==> src/rtl/vram_arbiter.sv <==
`default_nettype none
// ============================================================================
// Module   : vram_arbiter
// Purpose  : Shares one single-port video RAM between the CPU data port and
//            the scan-out fetcher; video has priority, bounded by a burst limit.
// Revision : 1.0  initial release
// ============================================================================
module vram_arbiter #(
    parameter int ADDR_W    = 13,
    parameter int DATA_W    = 16,
    parameter int VID_BURST = 4
) (
    input  logic              clk,
    input  logic              reset,
    input  logic              cpu_req,
    input  logic              cpu_we,
    input  logic [ADDR_W-1:0] cpu_addr,
    input  logic [DATA_W-1:0] cpu_wdata,
    output logic              cpu_ack,
    output logic [DATA_W-1:0] cpu_rdata,
    input  logic              vid_req,
    input  logic [ADDR_W-1:0] vid_addr,
    output logic              vid_ack,
    output logic [DATA_W-1:0] vid_rdata,
    output logic              mem_en,
    output logic              mem_we,
    output logic [ADDR_W-1:0] mem_addr,
    output logic [DATA_W-1:0] mem_wdata,
    input  logic [DATA_W-1:0] mem_rdata,
    output logic              busy
);

    localparam logic [3:0] c_BURST_MAX = 4'(VID_BURST);

    typedef enum logic [1:0] {
        S_IDLE   = 2'd0,
        S_ACCESS = 2'd1,
        S_RESP   = 2'd2
    } state_t;

    state_t              r_state;
    state_t              w_next;
    logic                r_owner_cpu;
    logic                r_we;
    logic [ADDR_W-1:0]   r_addr;
    logic [DATA_W-1:0]   r_wdata;
    logic [DATA_W-1:0]   r_cpu_rdata;
    logic [DATA_W-1:0]   r_vid_rdata;
    logic [3:0]          r_burst;

    logic                w_any_req;
    logic                w_grant_vid;
    logic                w_cpu_rd_now;
    logic                w_vid_rd_now;

    assign w_any_req   = cpu_req | vid_req;
    // Video wins unless its burst allowance is used up; with no CPU request
    // pending the owner defaults to video.
    assign w_grant_vid = (vid_req & (r_burst < c_BURST_MAX)) | ~cpu_req;

    always_comb begin
        w_next = r_state;
        case (r_state)
            S_IDLE:   if (w_any_req) w_next = S_ACCESS;
            S_ACCESS: w_next = S_RESP;
            S_RESP:   w_next = S_IDLE;
            default:  w_next = S_IDLE;
        endcase
    end

    always_ff @(posedge clk or posedge reset) begin
        if (reset) begin
            r_state     <= S_IDLE;
            r_owner_cpu <= 1'b0;
            r_we        <= 1'b0;
            r_addr      <= '0;
            r_wdata     <= '0;
            r_cpu_rdata <= '0;
            r_vid_rdata <= '0;
            r_burst     <= 4'd0;
        end else begin
            r_state <= w_next;
            if (r_state == S_IDLE) begin
                if (w_any_req) begin
                    r_owner_cpu <= ~w_grant_vid;
                    r_we        <= ~w_grant_vid & cpu_we;
                    r_addr      <= w_grant_vid ? vid_addr : cpu_addr;
                    r_wdata     <= cpu_wdata;
                end
                if (!cpu_req || !w_grant_vid) begin
                    r_burst <= 4'd0;
                end else if (w_any_req) begin
                    r_burst <= (r_burst < c_BURST_MAX) ? r_burst + 4'd1 : c_BURST_MAX;
                end
            end
            if (w_cpu_rd_now) r_cpu_rdata <= mem_rdata;
            if (w_vid_rd_now) r_vid_rdata <= mem_rdata;
        end
    end

    // Read data is presented straight from the RAM during the ack cycle and
    // held in a register afterwards.
    assign w_cpu_rd_now = (r_state == S_RESP) &  r_owner_cpu & ~r_we;
    assign w_vid_rd_now = (r_state == S_RESP) & ~r_owner_cpu;

    assign cpu_ack   = (r_state == S_RESP) &  r_owner_cpu;
    assign vid_ack   = (r_state == S_RESP) & ~r_owner_cpu;
    assign cpu_rdata = w_cpu_rd_now ? mem_rdata : r_cpu_rdata;
    assign vid_rdata = w_vid_rd_now ? mem_rdata : r_vid_rdata;

    assign mem_en    = (r_state == S_ACCESS);
    assign mem_we    = (r_state == S_ACCESS) & r_we;
    assign mem_addr  = r_addr;
    assign mem_wdata = r_wdata;
    assign busy      = (r_state != S_IDLE);

endmodule
`default_nettype wire

==> config.mk <==
export PLATFORM = asap7
export DESIGN_NAME = vram_arbiter
export DESIGN_NICKNAME = d
export VERILOG_FILES = /design/src/rtl/vram_arbiter.sv
export SDC_FILE = /design/constraint.sdc
export NUM_CORES = 1
export LEC_CHECK = 0
export BUFFER_PORTS_ARGS = -buffer_cell BUFx4_ASAP7_75t_R
export CORE_ASPECT_RATIO = 1.75
export CORE_MARGIN = 1.2
export CORE_UTILIZATION = 55
export CORNER = BC
export CTS_CLUSTER_SIZE = 14
export DETAILED_ROUTE_END_ITERATION = 8
export MAX_ROUTING_LAYER = M5
export PLACE_DENSITY = 0.86
export RECOVER_POWER = 25
export SYNTH_ARGS = -nofsm -noshare
export SYNTH_HDL_FRONTEND = slang
export SYNTH_SLANG_ARGS = --single-unit
==> constraint.sdc <==
# times in ps, capacitances in fF
create_clock -name clk -period 410 [get_ports clk]
set_input_delay 61.5 -clock clk [delete_from_list [all_inputs] [get_ports clk]]
set_output_delay 61.5 -clock clk [all_outputs]
set_load 5 [all_outputs]
==> results of run 1 <==
placed cells by master (no fill, tap or decap):
cell | Yosys | layout
AND2x4 | 1 | 1
BUFx2 | 17 | 3
BUFx12 | 0 | 1
BUFx8 | 0 | 3
AND2x2 | 4 | 4
INVx2 | 2 | 2
OA21x2 | 29 | 29
AND3x1 | 4 | 4
AND4x1 | 18 | 18
OR3x2 | 1 | 1
OR4x1 | 1 | 1
AND5x1 | 16 | 16
DFFASRHQNx1 | 68 | 68
OAI21x1 | 1 | 1
AO21x1 | 49 | 49
AO32x1 | 2 | 2
NAND2x1 | 14 | 14
OR2x2 | 16 | 16
TIEHIx1 | 1 | 68
BUFx4 | 0 | 137
AOI22x1 | 13 | 13
INVx1 | 83 | 83
BUFx3 | 6 | 2
sequential cells by signal (all words and copies together), names as in the netlist:
| signal | count |
|---|---|
| r_cpu_rdata | 16 |
| r_vid_rdata | 16 |
| r_state | 2 |
| r_burst | 3 |
| r_we | 1 |
| mem_addr | 13 |
| mem_wdata | 16 |
| r_owner_cpu | 1 |
path summary, 6_finish.rpt:
check	end	depth (start not counted)
worst max-delay path	vid_rdata[8]	4
worst min-delay path	mem_wdata[11]	2
worst max register to register	mem_wdata[5]	6
worst min register to register	mem_addr[4]	1
max in group asynchronous	r_vid_rdata[2]	2
min in group asynchronous	r_vid_rdata[0]	2
synth_stat cells:
library cell	count
AND2x2	4
AO32x1	2
INVx2	2
OR2x2	16
AOI22x1	13
INVx1	83
OR4x1	1
TIEHIx1	1
NAND2x1	14
AND3x1	4
BUFx2	17
AO21x1	49
DFFASRHQNx1	68
OR3x2	1
BUFx3	6
AND2x4	1
OAI21x1	1
OA21x2	29
AND4x1	18
AND5x1	16
logic make-up (layout without fill, tap and decap cells):
| logic type | count (synthesis) | count (layout) |
|---|---|---|
| flip-flops | 68 | 68 |
| other | 1 | 68 |
| buffers and inverters | 108 | 231 |
| AO/OA/AOI/OAI | 94 | 94 |
| AND/OR/NAND/NOR | 75 | 75 |
power by group:
group	internal, mW	switching, mW	leakage, nW
Clock	0.110	0.0834	1.50
Combinational	0.429	0.524	23.0
Sequential	0.422	0.0683	7.91
Total	0.961	0.675	32.4
critical path: cells and delay by family, from the launching register on:
kind                   cells  cell delay (ps)
and+or+nand+nor            1               53
buffers and inverters      2               63
AOI/OAI and AO/OA          1               25
DFF                        1               84
layer usage:
layer,GRT usage (%),vias up
M1,-,1436
M2,19.2,1945
M3,21.6,297
M4,4.15,81
M5,5.47,0
M6,-,0
M7,-,-
layout make-up:
type                            count  share of cell area (%)
Multi-Input combinational cell    169                    25.1
Inverter                           85                    5.58
Tap cell                           90                    3.91
Sequential cell                    68                    38.4
Clock buffer                       16                    2.82
Timing Repair Buffer              130                    19.7
Tie cell                           68                    4.43
per-stage QoR:
| stage | instance area, µm² | setup slack [ps] | power, mW |
|---|---|---|---|
| floorplan | 51.1 | 185 | 1.16 |
| global placement | 65.2 | 133 | 1.44 |
| detailed placement | 65.2 | 128 | 1.45 |
| CTS | 67.1 | 76.6 | 1.64 |
| global route | 67.1 | 66.1 | 1.69 |
| finish | 67.1 | 74.6 | 1.64 |
==> flow_summary.toml, run 1 <==
[yosys]
synth-seq-cells = 68
syn_inst = 346
avgSynthCellArea_um2 = 0.139
yosysSeqAreaShare_pct = 53.5
yosys.area.top_type = "DFFASRHQNx1"
synthXorXnorAreaFrac_pct = 0
synthSimpleGateAreaFrac_pct = 15.3
synth_comb_area_leader = "compound AO/OA/AOI/OAI gates"
synth_compound_area_share_pct = 19.7
ys_types = 20
syn-cell-area_um2 = 48.2
synth_top_cell_area_share_pct = 53.5
synth_adder_area_share_pct = 0
synth_area_leaders = "DFFASRHQNx1 53%, AO21x1 8.9%, INVx1 7.5%"
ys_warn_count = 1

[run_status]
violations = "capacitance limit, slew limit"
status = "complete, but fails checks"

[floorplanning]
initial_core_util_pct = 56.5
rows = 45
die_x_um = 9.48
core_area_um2 = 85.3
ios = 129
die_y_um = 14.8
dieArea_um2 = 140

[min_path]
hold_class = "primary input to register"
holdCritStartpoint = "cpu_wdata[11]"

[clock_network]
postCtsResizedCells = 0
cts_num_sinks = 68
cts_tree = "done"
clk_latency_ps = 46
clockBufferDepth = 2
cts_setup_buffers = 0
clk_pin_slew_ps = 16
cts_hold_buf = 0
cts-htree-levels = 3
cts-buffers-inserted = 9
clockRootBuffer = "BUFx4"

[grt]
grt_pass1_wl_um = 1790
overflow = 0
track_usage_pct = 13.4
grt_pass1_vias = 3695
grt_max_degree = 69

[critical_path]
start_kind = "register"
critPathSlowestCell = "DFFASRHQNx1"
path_max_fanout = 19
critical-path-max-stage-delay_ps = 84
cp_cell_sequence = "INVx2 -> OR3x2 -> AO21x1 -> BUFx4"
cp.required_ps = 349
arrival_ps = 274
reg2reg_from = "r_state[0]"
endpoint_kind = "primary output"
rrSetupSlack_ps = 200
critPathLaunch = "r_owner_cpu"
worstSetupPathType = "register to primary output"

[placed_design]
dp_cells = 610
dpl.hpwl_um = 864
portBuffers = 128
gp_congestion = 0.705

[route]
highest_layer = "M5"
m3_length_um = 573
ant_nets = 0
vias = 3759
finalWirelength_um = 1130
vias_per_cell = 6.00
wl_m4_um = 112
drc = 0
drt_iter0_drc = 36
routedLengthm2_um = 349
drt_first_pass_iters = 4
wl_per_cell_um = 1.80

[final_layout]
layoutNonFillerInstCount = 626
antenna_cells = 0
fillCellCount = 428
drive_above_1_share_pct = 37.1
register_area_um2 = 25.8
fin_nets = 594
multi_input_area_um2 = 16.9
utilization_pct = 78.7
syn_to_final_growth_pct = 39.3

[sta]
fin_crit_sh_pct = 81.8
relSlewSlack_pct = -31.6
finalCriticalPeriod_ps = 335
timing.fmax_ghz = 2.98
slew_viol_final = 69
hold_slack_ps = 33.9
setup_violations = 0
worst_pin_slew_ps = 421
skew_ps = 2.50
fin_tns_setup_ps = 0
hold_viol_final = 0
grt_setup_unrepaired = "no"

[power_and_ir_drop]
power.leakage_nw = 32.4
ir_drop_uv = 4550
power.density_nw_per_um2 = 24400

[run]
drv_cap = 1
(Power assumes the default switching activity.)
==> run 2, diff against run 1 <==
Settings changed: CORE_UTILIZATION 55 to 47, PLACE_DENSITY 0.86 to 0.79.
Clock period 410 ps to 270 ps, I/O delays scaled along.
==> flow_summary.toml, run 2 (same netlist as run 1, synthesis figures left out) <==
[clock_network]
cts_tree = "done"
cts-buffers-inserted = 9
clockBufferDepth = 2
clk_latency_ps = 45
clk_pin_slew_ps = 16
clockRootBuffer = "BUFx4"
cts_num_sinks = 68
cts-htree-levels = 3
cts_hold_buf = 0

[final_layout]
multi_input_area_um2 = 16.9
antenna_cells = 0
stdcell_area_um2 = 68.1
final_cell_mix = "137 x BUFx4, 83 x INVx1, 68 x DFFASRHQNx1, 68 x TIEHIx1, 49 x AO21x1"
fillCellCount = 566
syn_to_final_growth_pct = 41.2
fin_nets = 602
register_area_um2 = 25.8
drive_above_1_share_pct = 37.9
final_common_cell = "BUFx4"

[floorplanning]
initial_core_util_pct = 48.2
rows = 49
die_x_um = 10.1
dieArea_um2 = 159
core_area_um2 = 100
die_y_um = 15.8
ios = 129

[placed_design]
dpl.hpwl_um = 881
portBuffers = 128
gp_congestion = 0.593
post_dp_cell_area_um2 = 66.0

[critical_path]
cp_cell_sequence = "INVx1 -> OR4x1 -> AO21x1 -> BUFx4"
arrival_ps = 220
reg2reg_from = "r_state[0]"
cp.required_ps = 230
worstSetupPathType = "register to primary output"
rr_worst_depth = 6
critPathSlowestCell = "OR4x1"
cp_num_buf_inv = 2
r2r-end = "mem_wdata[13]"
path_max_fanout = 16
endpoint_kind = "primary output"
rrSetupSlack_ps = 56
critical-path-max-stage-delay_ps = 60
start_kind = "register"
crit_family = "simple AND/OR/NAND/NOR gates"

[sta]
grt_setup_unrepaired = "no"
slew_viol_final = 0
timing.fmax_ghz = 3.84
skew_ps = 2.91
setup_violations = 0
hold_viol_final = 0
relSlewSlack_pct = 37.5
worst_pin_slew_ps = 200
fin_crit_sh_pct = 96.5
fin_tns_setup_ps = 0
finalCriticalPeriod_ps = 260

[route]
highest_layer = "M5"
drt_iter0_drc = 87
m3_length_um = 578
drt_first_pass_iters = 4
vias_per_cell = 5.96
routedLengthm2_um = 366
drc = 0
finalWirelength_um = 1140
ant_nets = 0
vias = 3822
wl_per_cell_um = 1.78
wl_m4_um = 109

[grt]
grt_max_degree = 35
grt_pass1_vias = 3884
track_usage_pct = 11.8
overflow = 0
grt_pass1_wl_um = 1810

[run_status]
status = "finished, final reports clean"

[min_path]
holdCritStartpoint = "cpu_wdata[1]"
hold_depth = 2
hold_path_end = "mem_wdata[1]"
hold_class = "primary input to register"

[power_and_ir_drop]
power.leakage_nw = 33.1
ir_drop_uv = 7650
power.density_nw_per_um2 = 37000

[run]
drv_cap = 0
==> run 2: cell count changes in the layout (fill, tap and decap cells not counted), sizes merged <==
| cell | delta |
|---|---|
| BUF | +7 |
==> run 2: repair_timing <==
item / in CTS / in global routing
resized for setup: 0 / 0
setup buffers: 0 / 2
setup endpoints to repair: 0 / 13
==> run 2: worst register-to-register path, delay by kind of cell, from the launching register on <==
| family | cells | stage delay [ps] |
|---|---|---|
| AND/OR/NAND/NOR | 2 | 58 |
| AO/OA/AOI/OAI | 2 | 29 |
| flip-flops | 1 | 43 |
| buffers and inverters | 2 | 71 |
==> run 2: how the worst max path moves through the flow <==
stage	startpoint	to	slack, ps	cells after the start
CTS	r_state[1]	cpu_rdata[1]	5	3
global route	r_state[0]	cpu_rdata[14]	1	4
global placement	r_state[1]	cpu_rdata[1]	58	5
floorplan	r_state[0]	cpu_rdata[10]	66	4
detailed placement	r_state[1]	cpu_rdata[1]	57	3
finish	r_state[0]	cpu_rdata[0]	10	4
==> run 2: per-stage QoR <==
step	std cells	util [%]	hold WS (ps)	setup slack, ps	power [mW]
detailed placement	624	66.0	38.5	56.6	2.22
global route	641	68.1	9.87	1.37	2.59
global placement	624	66.0	38.3	58.3	2.21
finish	641	68.1	13.5	9.57	2.52
floorplan	413	-	37.2	65.6	1.76
CTS	639	67.9	12.3	5.43	2.52
==> run 2: final cells by class <==
type / instances / share of cell area (%)
sequential: 68 / 37.9
multi-input combinational: 169 / 24.8
timing repair buffer: 138 / 20.5
inverter: 85 / 5.50
tie: 68 / 4.37
tap: 98 / 4.20
clock buffer: 15 / 2.83
==> run 2: where the power goes <==
group	internal [mW]	switching [mW]
combinational	0.670	0.826
sequential	0.638	0.0813
clock	0.175	0.125
==> run 2: routing by layer <==
metal / vias up / GRT usage, %
M1: 1451 / -
M7: - / -
M6: 0 / -
M5: 0 / 4.45
M4: 78 / 3.17
M3: 295 / 19.1
M2: 1998 / 17.4
==> run 3, diff against run 2 <==
Settings changed: GPL_TIMING_DRIVEN set to 0, REMOVE_ABC_BUFFERS set to 1.
==> flow_summary.toml, run 3 (same netlist as run 1, synthesis figures left out) <==
[route]
wl_per_cell_um = 1.80
vias_per_cell = 5.91
drt_first_pass_iters = 4
ant_nets = 0
drc = 0
drt_iter0_drc = 72
vias = 3789
finalWirelength_um = 1160

[grt]
overflow = 0
track_usage_pct = 11.9
grt_max_degree = 38
grt_pass1_wl_um = 1820
grt_pass1_vias = 3771

[final_layout]
fin_nets = 602
syn_to_final_growth_pct = 41.2
final_cell_mix = "137 x BUFx4, 82 x INVx1, 68 x DFFASRHQNx1, 68 x TIEHIx1, 49 x AO21x1"
final_common_cell = "BUFx4"
fillCellCount = 559
antenna_cells = 0
stdcell_area_um2 = 68.1
drive_above_1_share_pct = 38.1

[sta]
fin_tns_setup_ps = 0
worst_pin_slew_ps = 139
finalCriticalPeriod_ps = 259
hold_viol_final = 0
setup_violations = 0
layout_setup_ws_ps = 11.0
relSlewSlack_pct = 56.6
grt_setup_unrepaired = "no"
fin_crit_sh_pct = 95.9
timing.fmax_ghz = 3.86
skew_ps = 3.39
slew_viol_final = 0

[placed_design]
post_dp_cell_area_um2 = 65.9
gp_congestion = 0.604
dpl.hpwl_um = 866
portBuffers = 128
dp_slack_ps = -100

[power_and_ir_drop]
power.density_nw_per_um2 = 36800
ir_drop_uv = 6240
p_seq_share_pct = 28.5
finalPower_mw = 2.51
p_int_mw = 1.46
p_comb_share_pct = 60.4
p_sw_share_pct = 41.9
power.leakage_nw = 33.1
pwr-share-clk_pct = 11.1
power.switching_mw = 1.05

[critical_path]
endpoint_kind = "primary output"
rrSetupSlack_ps = 30
worstSetupPathType = "register to primary output"
cp.required_ps = 230
start_kind = "register"
path_max_fanout = 19
arrival_ps = 218

[clock_network]
clockRootBuffer = "BUFx4"
cts-buffers-inserted = 9
clk_pin_slew_ps = 17
cts_num_sinks = 68
clk_latency_ps = 46
cts_tree = "done"
clockBufferDepth = 2
cts-htree-levels = 3

[run_status]
status = "finished, final reports clean"

[floorplanning]
dieArea_um2 = 159
rows = 49
die_y_um = 15.8
initial_core_util_pct = 48.2
die_x_um = 10.1
core_area_um2 = 100
ios = 129

[run]
drv_cap = 0

[min_path]
hold_class = "primary input to register"
-- run 3: stage by stage --
| step | utilization [%] | hold slack (ps) | cells |
|---|---|---|---|
| after floorplan | - | 37.2 | 390 |
| after global placement | 65.3 | 38.3 | 616 |
| after detailed placement | 65.9 | 38.3 | 618 |
| after CTS | 68.4 | 9.07 | 640 |
| after global routing | 68.1 | 9.71 | 641 |
| final | 68.1 | 12.7 | 641 |
-- run 3: final cells by class --
class	instances	area [µm²]	share of cell area, %
sequential	68	25.8	37.9
multi-input combinational	170	17.0	25.0
timing repair buffer	137	13.9	20.5
inverter	85	3.81	5.59
tie	68	2.97	4.37
tap	98	2.86	4.20
clock buffer	12	1.50	2.21
clock inverter	3	0.233	0.343
-- run 3: timing repair --
item | in CTS | in global routing
cloned | 1 | 0
endpoints found under the hold margin | 5 | 0
hold buffers | 1 | 0
resized for setup | 4 | 1
setup buffers | 5 | 1
setup endpoints to repair | 68 | 12
-- run 3: worst max-delay path: stages, from the launching register on --
cell and delay (ps):
DFFASRHQNx1 46, INVx2 23, OR3x2 49, AO21x1 25, BUFx4 23
-- run 3: layer usage --
| metal | GRT usage (%) | wire length (µm) | part of all wire (%) |
|---|---|---|---|
| M7 | - | 0 | 0 |
| M6 | - | 0 | 0 |
| M5 | 4.61 | 83 | 7.2 |
| M4 | 3.51 | 106 | 9.2 |
| M3 | 19.8 | 610 | 53 |
| M2 | 16.5 | 354 | 31 |
-- run 3: final timing paths --
path,end,startpoint,cells after the start
max reg2reg,mem_wdata[12],r_state[0],6
min,mem_wdata[4],cpu_wdata[4],2
min reg2reg,mem_addr[1],mem_addr[1],1
max,vid_rdata[13],r_owner_cpu,4
min in group asynchronous,r_vid_rdata[8],reset,3
max in group asynchronous,mem_addr[10],reset,5
-- run 3: power groups by stage --
| stage | clock [mW] | combinational [mW] | sequential [mW] |
|---|---|---|---|
| final | 0.278 | 1.51 | 0.715 |
| after global routing | 0.290 | 1.57 | 0.724 |
| after CTS | 0.281 | 1.51 | 0.722 |
| after detailed placement | 0 | 1.44 | 0.779 |
| after global placement | 0 | 1.42 | 0.779 |
| after floorplan | 0 | 0.950 | 0.759 |
